--- config.mk ---
export PLATFORM = asap7
export DESIGN_NAME = m_vga_timing
export DESIGN_NICKNAME = d
export VERILOG_FILES = /design/src/rtl/m_vga_timing.sv
export SDC_FILE = /design/constraint.sdc
export NUM_CORES = 1
export LEC_CHECK = 0
export ABC_CLOCK_PERIOD_IN_PS = 530
export BUFFER_PORTS_ARGS = -buffer_cell BUFx3_ASAP7_75t_R
export CORE_ASPECT_RATIO = 1.2
export CORE_UTILIZATION = 60
export CORNER = BC
export DETAILED_ROUTE_END_ITERATION = 8
export PLACE_DENSITY_LB_ADDON = 0.15
export SLEW_MARGIN = 40
export SYNTH_ARGS = -nofsm -noshare
export SYNTH_HDL_FRONTEND = slang
export SYNTH_SLANG_ARGS = --single-unit
export TNS_END_PERCENT = 5
--- constraint.sdc ---
# times in ps, capacitances in fF
create_clock -name clk -period 530 [get_ports clk]
set_clock_uncertainty 15 [all_clocks]
set_input_delay 79.5 -clock clk [delete_from_list [all_inputs] [get_ports clk]]
set_output_delay 79.5 -clock clk [all_outputs]
set_load 2 [all_outputs]
--- src/rtl/m_vga_timing.sv ---
// rtl/m_vga_timing.sv - scan-position, sync, active and strobe generator for the display path
module m_vga_timing #(
    parameter int   H_VISIBLE = 800,
    parameter int   H_FRONT   = 40,
    parameter int   H_SYNC    = 128,
    parameter int   H_BACK    = 88,
    parameter int   V_VISIBLE = 600,
    parameter int   V_FRONT   = 1,
    parameter int   V_SYNC    = 4,
    parameter int   V_BACK    = 23,
    parameter logic SYNC_POL  = 1'b1
) (
    input  logic        clk,
    input  logic        rst_n,
    input  logic        i_pix_en,
    output logic [10:0] current_x,
    output logic [10:0] current_y,
    output logic        o_hsync,
    output logic        o_vsync,
    output logic        o_active,
    output logic        o_line_start,
    output logic        o_frame_start,
    output logic [7:0]  o_frame_cnt
);

    localparam logic [10:0] H_TOTAL   = 11'(H_VISIBLE + H_FRONT + H_SYNC + H_BACK);
    localparam logic [10:0] V_TOTAL   = 11'(V_VISIBLE + V_FRONT + V_SYNC + V_BACK);
    localparam logic [10:0] H_VIS     = 11'(H_VISIBLE);
    localparam logic [10:0] V_VIS     = 11'(V_VISIBLE);
    localparam logic [10:0] H_SYNC_LO = 11'(H_VISIBLE + H_FRONT);
    localparam logic [10:0] H_SYNC_HI = 11'(H_VISIBLE + H_FRONT + H_SYNC);
    localparam logic [10:0] V_SYNC_LO = 11'(V_VISIBLE + V_FRONT);
    localparam logic [10:0] V_SYNC_HI = 11'(V_VISIBLE + V_FRONT + V_SYNC);

    logic        x_wrap;
    logic        y_wrap;
    logic [10:0] x_nxt;
    logic [10:0] y_nxt;
    logic        hsync_nxt;
    logic        vsync_nxt;
    logic        active_nxt;

    // Flags are decoded from the next coordinate so they land in the same cycle as it.
    always_comb begin
        x_wrap     = (current_x == H_TOTAL - 11'd1);
        y_wrap     = (current_y == V_TOTAL - 11'd1);
        x_nxt      = x_wrap ? 11'd0 : current_x + 11'd1;
        y_nxt      = current_y;
        if (x_wrap) begin
            y_nxt = y_wrap ? 11'd0 : current_y + 11'd1;
        end
        hsync_nxt  = (x_nxt >= H_SYNC_LO && x_nxt < H_SYNC_HI) ? SYNC_POL : ~SYNC_POL;
        vsync_nxt  = (y_nxt >= V_SYNC_LO && y_nxt < V_SYNC_HI) ? SYNC_POL : ~SYNC_POL;
        active_nxt = (x_nxt < H_VIS) && (y_nxt < V_VIS);
    end

    always_ff @(posedge clk or negedge rst_n) begin
        if (!rst_n) begin
            current_x     <= 11'd0;
            current_y     <= 11'd0;
            o_hsync       <= ~SYNC_POL;
            o_vsync       <= ~SYNC_POL;
            o_active      <= 1'b1;
            o_line_start  <= 1'b0;
            o_frame_start <= 1'b0;
            o_frame_cnt   <= 8'd0;
        end else begin
            // Strobes default low so a sparse enable yields a single-clk pulse.
            o_line_start  <= 1'b0;
            o_frame_start <= 1'b0;
            if (i_pix_en) begin
                current_x     <= x_nxt;
                current_y     <= y_nxt;
                o_hsync       <= hsync_nxt;
                o_vsync       <= vsync_nxt;
                o_active      <= active_nxt;
                o_line_start  <= x_wrap;
                o_frame_start <= x_wrap && y_wrap;
                if (x_wrap && y_wrap) begin
                    o_frame_cnt <= o_frame_cnt + 8'd1;
                end
            end
        end
    end

endmodule

==> impl_results.md, run 1 <==
- Critical Path Source Type: flip-flop
- Arr. time, crit path: 328 ps
- Seq/Total Area, Yosys: between 40% and 50%
- Int Pwr: 0.2082 mW
- Residual DRC: 0
- Logic gate share of total power: 38.1%
- Clock sink count: 35
- Number of max-cap violations: 0
- Cell variety after synth: 28
- Core Region: 48.58 µm²
- H-tree levels: 2
- Cell Pwr Density: 8919 nW/µm²
- CTS resizes: 0
- Fill cell count: 272
- Min Hold Slack: 23.82 ps
- Power, Total: around 0.32 mW
- Largest cells by area after synthesis: DFFASRHQNx1 44%, XNOR2x2 12%, INVx1 5.5%
- Synthesis-stage register bit count: 35
- Final hold vios: 0
- Via density: 6.157
- Mapped Cells: 214
- Max Clk Rate: between 3000 and 4000 MHz
- # Post-CTS Setup Buffers: 0
- Place WS: between 200 and 250 ps
- Die Width: 8.489 µm
- Top Family by Delay on Critical Path: simple AND/OR/NAND/NOR gates
- Setup CP Type: flip-flop to flip-flop
- Leakage: 19.29 nW
- Routability-driven placement congestion ratio: between 0.5 and 0.6
- Yosys warnings: 1
- Area grow syn2layout: 20.10%
- Yosys top cell by area: DFFASRHQNx1
- Detailed-route via count: between 2000 and 2500
- Slew headroom: 65.46%
- ANT nets after route: 0
- Crit-path max cell delay: 58 ps
- CP most frequent cell: OR5x1
- Sw Share: 35.89%
- Clock power share: about a fifth
- Congestion Overflow GR: 0
- Synth top area share: 43.75%
- First-pass DRT Iterations: 2
- Share of layout cells above drive strength 1: 31.32%
- Highest net fanout along the worst path: 9
- I/O pin cnt: 38
- Psw: between 0.1 and 0.15 mW
- Buffers and inverters on the worst path: 0
- Sequential share of power: 42.2%
- Die Ht: a little under 10 µm
- Die area: around 83 µm²
- Peak VDD IR: 1.641 mV
- Req. time, crit path: 550 ps
- Unrepaired setup endpoints after global routing: no
- First-pass GRT wire length: 874 µm
- FP Rows: 28
- Drt wl/cell: 1.602 µm
- Crit path capture type: flip-flop
- Total GRT Usage: 8.429%
- Starting Density: a little over three fifths
- Post-Syn Area: 30.33 µm²
- Worst-path cell chain: OR5x1 > OR4x1 > OR5x1 > XNOR2x1 > OR5x1 > AO32x1
- Number of global-route vias before repair: 1980
- Mean Syn Cell Area: between 0.1 and 0.15 µm²
- Slew Viols, Final: 0
- Fin nets: about 280
- Final period utilization: 58.15%
- Status: complete, no violations
- Total negative setup slack: 0 ps
- TritonCTS clock tree: built
- First DRT Iteration DRCs: between 40 and 50
- Tightest Pin Transition: around 110 ps
- Setup violators final: 0
- Hpwl dp: 417.4 µm
- WL final: 540 µm
- Final worst-path setup slack: around 220 ps
- Diode count: 0
- Clk Latency, worst-skew pair: 38 ps
- Most common cell after layout, fill and taps aside: INVx1
- # port buffers: 37
- Hold_buf cts: 0
- Hold crit path type: flip-flop to flip-flop
- CP max-delay cell: DFFASRHQNx1
- CTS clk-pin slew, worst paths: 23 ps
- Clock tree root driver cell: BUFx2
- Min Tclk post-route: about 310 ps
- CTS Buf Count: 5
- Most frequent cells in the layout: 38 x INVx1, 37 x BUFx3, 35 x DFFASRHQNx1, 35 x TIEHIx1, 22 x XNOR2x2
- Largest net degree at the start of global routing: 36
- CTS max path bufs: 2
worst reg2reg max path: stages (launching register included):
cell and delay [ps]:
DFFASRHQNx1 58, OR5x1 53, OR4x1 54, OR5x1 52
XNOR2x1 20, OR5x1 31, AO32x1 23
stage by stage:
stage | utilization [%] | cells | instance area, µm²
6_report | 74.97 | 337 | 36.42
5_1_grt | 74.97 | 337 | 36.42
4_1_cts | 74.97 | 337 | 36.42
3_5_place_dp | 73.35 | 329 | 35.63
3_3_place_gp | 73.35 | 329 | 35.63
2_1_floorplan | - | 248 | 31.81
power by group through the flow:
stage          clock network, mW  registers [mW]  logic, mW
3_5_place_dp                   0           0.139      0.124
4_1_cts                   0.0648           0.137      0.124
2_1_floorplan                  0           0.129     0.0982
6_report                  0.0640           0.137      0.124
5_1_grt                   0.0673           0.139      0.128
3_3_place_gp                   0           0.139      0.123
path summary, 6_finish.rpt:
check                      slack (ps)  depth (start not counted)      endpoint          from
setup reg to reg                  222                          6      o_active  current_x[3]
setup / recovery                  222                          6      o_active  current_x[3]
hold reg to reg                    24                          1       o_hsync       o_hsync
hold / removal                     24                          1       o_hsync       o_hsync
max in group asynchronous         425                          1      o_active         rst_n
min in group asynchronous          33                          1  current_x[1]         rst_n
metal layers:
| metal | vias to the layer above | routed length, µm | GRT usage (%) |
|---|---|---|---|
| M3 | 118 | 293 | 18.14 |
| M6 | 0 | 0 | 0 |
| M1 | 795 | - | - |
| M5 | 0 | 23 | 3.503 |
| M7 | - | 0 | 0 |
| M2 | 1132 | 177 | 16.12 |
| M4 | 30 | 46 | 3.314 |
logic make-up after synthesis:
family | synth area share, %
and+or+nand+nor | 24.18
AOI/OAI and AO/OA | 10.19
other | 0.1442
buffers and inverters | 8.942
DFF | 43.75
xor gates and xnor gates | 12.79
sequential cells by signal, summed over array words and instances (netlist names):
signal,flops
current_y,11
o_frame_start,1
o_active,1
o_frame_cnt,8
current_x,11
o_line_start,1
o_hsync,1
o_vsync,1
cells in the mapped netlist, drive strengths merged:
cell and instances:
AOI211 1, INV 38, BUF 12, DFFASRHQN 35, AND4 1, OA21 9
AND5 3, NOR3 2, AOI21 2, NOR2 13, AND2 4, AO22 1
AND3 4, TIEHI 1, OR3 16, OR5 10, OR2 7, AO32 1
NAND3 2, OA211 1, OAI21 6, AO21 8, NAND2 7, XNOR2 24
OR4 6
area by class of cell:
cell class | count | area (µm²) | share of cell area [%]
clock buffers | 8 | 0.7873 | 2.162
inverters | 38 | 1.662 | 4.564
multi-input cells | 128 | 14.30 | 39.27
flip-flops and latches | 35 | 13.27 | 36.43
well taps | 56 | 1.633 | 4.484
tie cells | 35 | 1.531 | 4.203
repair buffers | 37 | 3.237 | 8.887
No activity file was read; power rests on OpenSTA's default activity.
==> run 2, diff against run 1 <==
--- a/config.mk
+++ b/config.mk
@@ -5,10 +5,11 @@
 export SDC_FILE = /design/constraint.sdc
 export NUM_CORES = 1
 export LEC_CHECK = 0
-export ABC_CLOCK_PERIOD_IN_PS = 530
+export ABC_AREA = 1
+export ABC_CLOCK_PERIOD_IN_PS = 320
 export BUFFER_PORTS_ARGS = -buffer_cell BUFx3_ASAP7_75t_R
 export CORE_ASPECT_RATIO = 1.2
-export CORE_UTILIZATION = 60
+export CORE_UTILIZATION = 59
 export CORNER = BC
 export DETAILED_ROUTE_END_ITERATION = 8
 export PLACE_DENSITY_LB_ADDON = 0.15
==> constraint.sdc (replaced) <==
# times in ps, capacitances in fF
create_clock -name clk -period 320 [get_ports clk]
set_clock_uncertainty 15 [all_clocks]
set_input_delay 48 -clock clk [delete_from_list [all_inputs] [get_ports clk]]
set_output_delay 48 -clock clk [all_outputs]
set_load 2 [all_outputs]
==> impl_results.md, run 2 <==
- Cell variety after synth: 35
- CTS resizes: 0
- First-pass DRT Iterations: 2
- Yosys top cell by area: DFFASRHQNx1
- Reg2reg end: o_frame_cnt[7]
- Sequential share of power: ~33%
- Largest net degree at the start of global routing: 36
- I/O pin cnt: 38
- Peak VDD IR: 4.289 mV
- Req. time, crit path: 330 ps
- Largest regs: current_x x11, current_y x11, o_frame_cnt x8
- WL final: about 660 µm
- Slew headroom: 73.73%
- Die Ht: 11.16 µm
- GR Layer Usage M4: 2.556%
- Highest net fanout along the worst path: 12
- Largest cells by area after synthesis: DFFASRHQNx1 32%, NOR2x1 10%, XOR2x2 8.9%
- ANT nets after route: 0
- Post-Layout Inst Area: 46.64 µm²
- First-pass GRT wire length: 1.117 mm
- Share of layout cells above drive strength 1: between 20% and 30%
- H-tree levels: 2
- Number of global-route vias before repair: between 2000 and 2500
- Gr busiest metal: M3
- Int Pwr: 0.4592 mW
- Top-count cell post-synth: NOR2x1
- Placed Area: 45.90 µm²
- Number of max-cap violations: 0
- Area grow syn2layout: 13.08%
- Top cells by count, synth: 48 x NOR2x1, 41 x NAND2x1, 35 x DFFASRHQNx1, 35 x INVx1, 23 x XOR2x2
- Hold_buf cts: 0
- Synthesis-stage register bit count: 35
- CTS clk-pin slew, worst paths: 25 ps
- Final period utilization: 80.64%
- FP Rows: 33
- Mean Syn Cell Area: 0.1348 µm²
- Die Width: 9.632 µm
- Diode count: 0
- Hold crit path type: input port to async pin
- Most common cell after layout, fill and taps aside: NOR2x1
- Detailed-route via count: 2560
- Total GRT Usage: 8.172%
- Die area: 107.5 µm²
- Clock tree root driver cell: BUFx2
- Congestion Overflow GR: 0
- Arr. time, crit path: 268 ps
- Via density: 5.899
- Leakage: 25.05 nW
- Unrepaired setup endpoints after global routing: no
- Core Region: a little under 70 µm²
- Cell Pwr Density: about 18000 nW/µm²
- Status: complete, no violations
- Fin nets: 370
- Clock power share: 12.6%
- Async S/R FF share, synth: 100.0%
- Max Clk Rate: about 3900 MHz
- Worst-case reg-to-reg path depth: 9
- Total negative setup slack: 0 ps
- Ys flop type: DFFASRHQNx1
- Logic gate share of total power: 54.5%
- # Post-CTS Setup Buffers: 0
- Slew Viols, Final: 0
- GR Util M3: 17.47%
- Min Tclk post-route: 258.1 ps
- Yosys warnings: 1
- Tightest Pin Transition: 84.07 ps
- Seq/Total Area, Yosys: 32.17%
- Crit path capture type: flip-flop
- Starting Density: 61.23%
- Setup CP Type: flip-flop to flip-flop
- CTS max path bufs: 2
- Slack of the worst reg-to-reg path: 62 ps
- Critical Path Source Type: flip-flop
- Sw Share: 45.96%
- Reg2Reg Launch Point: current_x[1]
- Clock sink count: 35
- CTS Buf Count: 5
- Hpwl dp: slightly above 500 µm
- Drt wl/cell: 1.516 µm
- M2 Track Usage GR: 17.34%
- Residual DRC: 0
- Final hold vios: 0
- M3 wire len: 348 µm
- Routability-driven placement congestion ratio: 0.5244
- Wl on M2: 233 µm
- Synth top area share: 32.17%
- Fill cell count: 411
- Mapped Cells: a little over 300
- Post-Syn Area: 41.25 µm²
- Setup violators final: 0
- Psw: around 0.39 mW
- Most frequent cells in the layout: 48 x NOR2x1, 41 x NAND2x1, 37 x BUFx3
- Clk Latency, worst-skew pair: 39 ps
- # port buffers: 37
- TritonCTS clock tree: built
- M4 WL: around 55 µm
- First DRT Iteration DRCs: 52
run 2: cell types whose count changed in the layout (fill, tap and decap cells not counted), sizes merged, moves of 7 or more:
cell | previous run | this run
AO21 | 8 | 16
AOI21 | 2 | 13
INV | 38 | 45
NAND2 | 7 | 45
NAND3 | 2 | 10
NOR2 | 13 | 57
OAI21 | 6 | 19
OR3 | 16 | 1
OR5 | 10 | 2
XNOR2 | 24 | 1
XOR2 | 0 | 24
run 2: power groups by stage:
stage          Sequential (mW)  Combinational (mW)  Clock (mW)
6_report                 0.279               0.463       0.107
4_1_cts                  0.279               0.466       0.107
2_1_floorplan            0.242               0.439           0
5_1_grt                  0.283               0.485       0.113
3_3_place_gp             0.283               0.462           0
3_5_place_dp             0.284               0.465           0
run 2: routing by layer:
layer | share of wire [%] | vias up
M6 | 0 | 0
M3 | 53 | 121
M5 | 3.2 | 0
M2 | 35 | 1396
M4 | 8.4 | 26
M1 | - | 1017
M7 | 0 | -
run 2: worst max-delay path: stages (launching register included):
cell	delay [ps]
DFFASRHQNx1	60
NOR2x2	17
NAND2x2	22
INVx3	10
NAND3x2	28
OR5x1	28
NOR2x2	26
INVx6	15
NAND2x1	10
OAI21x1	6
run 2: cells by family (layout without fill, tap and decap cells):
logic type                Yosys count  after routing  share of synthesized area [%]
and+or+nand+nor                   130            130                          33.83
DFF                                35             35                          32.17
buffers and inverters              62             90                          10.36
AOI/OAI and AO/OA                  53             53                          13.79
other                               1             35                         0.1060
xor gates and xnor gates           25             25                          9.756
run 2: worst max path at each step:
stage	cells past startpoint	startpoint	slack, ps	end
after floorplan	11	current_x[1]	97	o_active
after global placement	9	current_x[1]	72	o_frame_cnt[5]
after detailed placement	9	current_x[1]	69	o_frame_cnt[7]
after CTS	9	current_x[1]	65	o_frame_cnt[7]
after global routing	8	current_x[6]	55	o_frame_cnt[7]
final	9	current_x[1]	62	o_frame_cnt[7]
run 2: area by class of cell:
type	count	area [µm²]	share of cell area, %
tie cells	35	1.531	3.282
well taps	66	1.925	4.126
inverters	45	2.274	4.877
multi-input cells	208	23.66	50.73
clock buffers	8	0.7436	1.594
repair buffers	37	3.237	6.940
flip-flops and latches	35	13.27	28.45
run 2: per-stage QoR:
step	utilization, %	hold WS, ps	std cells	setup slack, ps	power, mW
6_report	69.24	0.1417	434	61.94	0.8497
5_1_grt	69.24	1.212	434	55.35	0.8809
4_1_cts	69.24	2.045	434	65.20	0.8524
3_5_place_dp	68.14	23.67	426	69.48	0.7481
3_3_place_gp	68.14	23.07	426	72.43	0.7445
2_1_floorplan	-	7.208	340	96.58	0.6811
==> run 3, diff against run 2 <==
--- a/config.mk
+++ b/config.mk
@@ -6,7 +6,7 @@
 export NUM_CORES = 1
 export LEC_CHECK = 0
 export ABC_AREA = 1
-export ABC_CLOCK_PERIOD_IN_PS = 320
+export ABC_CLOCK_PERIOD_IN_PS = 240
 export BUFFER_PORTS_ARGS = -buffer_cell BUFx3_ASAP7_75t_R
 export CORE_ASPECT_RATIO = 1.2
 export CORE_UTILIZATION = 59
==> constraint.sdc (replaced) <==
# times in ps, capacitances in fF
create_clock -name clk -period 240 [get_ports clk]
set_clock_uncertainty 15 [all_clocks]
set_input_delay 36 -clock clk [delete_from_list [all_inputs] [get_ports clk]]
set_output_delay 36 -clock clk [all_outputs]
set_load 2 [all_outputs]
==> impl_results.md, run 3 (same netlist as run 2, synthesis figures left out) <==
- Starting Density: 61.23%
- Largest regs: current_x x11, current_y x11, o_frame_cnt x8
- Crit path capture type: flip-flop
- Number of max-cap violations: 0
- Final non-filler cell total: 469
- Slew headroom: 73.14%
- Hold crit path type: input port to async pin
- Drt wl/cell: approximately 1.5 µm
- I/O pin cnt: 38
- CP max-delay cell: DFFASRHQNx1
- Tightest Pin Transition: ~86 ps
- M3 wire len: between 300 and 400 µm
- First-pass DRT Iterations: 3
- Req. time, crit path: ~250 ps
- Status: complete, no violations
- Most frequent cells in the layout: 66 x BUFx3, 48 x NOR2x1, 41 x NAND2x1
- DR top layer: M5
- Cell Pwr Density: between 20000 and 25000 nW/µm²
- Routability-driven placement congestion ratio: 0.5247
- Fill cell count: 376
- Slack of the worst reg-to-reg path: 8 ps
- Die area: 107.5 µm²
- Wl on M2: between 200 and 250 µm
- Fin nets: between 400 and 500
- FP Rows: 33
- Reg2reg end: o_vsync
- Clock tree root driver cell: BUFx2
- Register Area: between 10 and 15 µm²
- Critical Path Source Type: flip-flop
- Number of global-route vias before repair: 2643
- Arr. time, crit path: ~240 ps
- Die Width: 9.632 µm
- Leakage: 29.06 nW
- CTS max path bufs: 2
- Congestion Overflow GR: 0
- Clock sink count: 35
- Worst-path cell chain: NAND3x1 > NOR3x2 > BUFx3 > AOI21x1 > NOR2x1 > NOR2x1 > NAND2x1 > NOR2x1 > NAND2x1 > OAI21x1
- Crit-path max cell delay: 58 ps
- WL final: 712 µm
- Share of layout cells above drive strength 1: a little over a third
- Via density: 5.757
- TritonCTS clock tree: built
- Setup violators final: 0
- Most common cell after layout, fill and taps aside: BUFx3
- Max Clk Rate: 4311 MHz
- ANT nets after route: 0
- CP most frequent cell: NOR2x1
- Largest net degree at the start of global routing: 36
- Reg2Reg Launch Point: current_x[7]
- Slew Viols, Final: 0
- First DRT Iteration DRCs: 39
- Diode count: 0
- Min Tclk post-route: 232.0 ps
- Post-Place Cells: 448
- Final hold vios: 0
- H-tree levels: 2
- Multi-input gate area: 23.66 µm²
- # port buffers: 37
- Core Region: between 60 and 70 µm²
- Clk Latency, worst-skew pair: 39 ps
- Final period utilization: 96.65%
- CTS clk-pin slew, worst paths: 27 ps
- CTS Buf Count: 5
- Total GRT Usage: about 8.7%
- CTS resizes: 0
- Highest net fanout along the worst path: 12
- Final core occ: 74.13%
- Setup CP Type: flip-flop to flip-flop
- First-pass GRT wire length: 1.181 mm
- Peak VDD IR: 5.035 mV
- M4 WL: 56 µm
- Residual DRC: 0
- Total negative setup slack: 0 ps
- Hpwl dp: roughly 560 µm
- Detailed-route via count: 2700
- Area grow syn2layout: 21.07%
- Die Ht: 11.16 µm
- Worst-case reg-to-reg path depth: 10
run 3: power by group:
part           switching, mW  leakage (nW)  internal (mW)
clock network         0.0771         0.647         0.0771
registers             0.0800          3.89          0.258
logic                  0.387          24.5          0.354
total                  0.544          29.1          0.689
run 3: repair_timing:
action,in CTS,in global routing
endpoints found under the hold margin,35,7
cloned,0,0
setup buffers,0,10
pin swaps,1,2
setup endpoints to repair,1,5
hold buffers,2,1
run 3: worst max path at each step:
stage	start	end	slack (ps)
after global routing	current_x[7]	o_vsync	-2
final	current_x[7]	o_vsync	8
after floorplan	current_x[1]	o_active	17
after global placement	current_x[0]	o_active	6
after detailed placement	current_x[0]	o_active	3
after CTS	current_x[0]	o_active	0.0007
run 3: final cells by class:
class | count | area share (%)
clock buffer | 7 | 1.547
clock inverter | 1 | 0.1460
inverter | 45 | 4.555
multi-input combinational | 208 | 47.39
sequential | 35 | 26.57
tap | 66 | 3.854
tie | 35 | 3.066
timing repair buffer | 72 | 12.88
run 3: worst max-delay path, delay by kind of cell (launching register included):
family / cells / cell delay, ps
flip-flops: 1 / 58
buffers and inverters: 1 / 22
AND/OR/NAND/NOR: 7 / 102
AO/OA/AOI/OAI: 2 / 18
run 3: through the flow:
| step | power, mW | cell area, µm² | setup WS, ps | hold slack (ps) |
|---|---|---|---|---|
| global placement | 1.053 | 47.88 | 6.170 | 23.13 |
| detailed placement | 1.060 | 47.88 | 2.528 | 23.11 |
| global route | 1.277 | 49.94 | -1.575 | 9.164 |
| floorplan | 0.9082 | 42.73 | 16.58 | -4.792 |
| finish | 1.233 | 49.94 | 8.029 | 10.07 |
| CTS | 1.213 | 48.87 | 0.0006661 | 0.04743 |
run 3: routing by layer:
metal  global-route usage [%]  vias to the layer above
M7                          0                        -
M4                      2.595                       27
M5                      2.407                        0
M3                      19.19                      122
M6                          0                        0
M1                          -                     1086
M2                      17.71                     1465
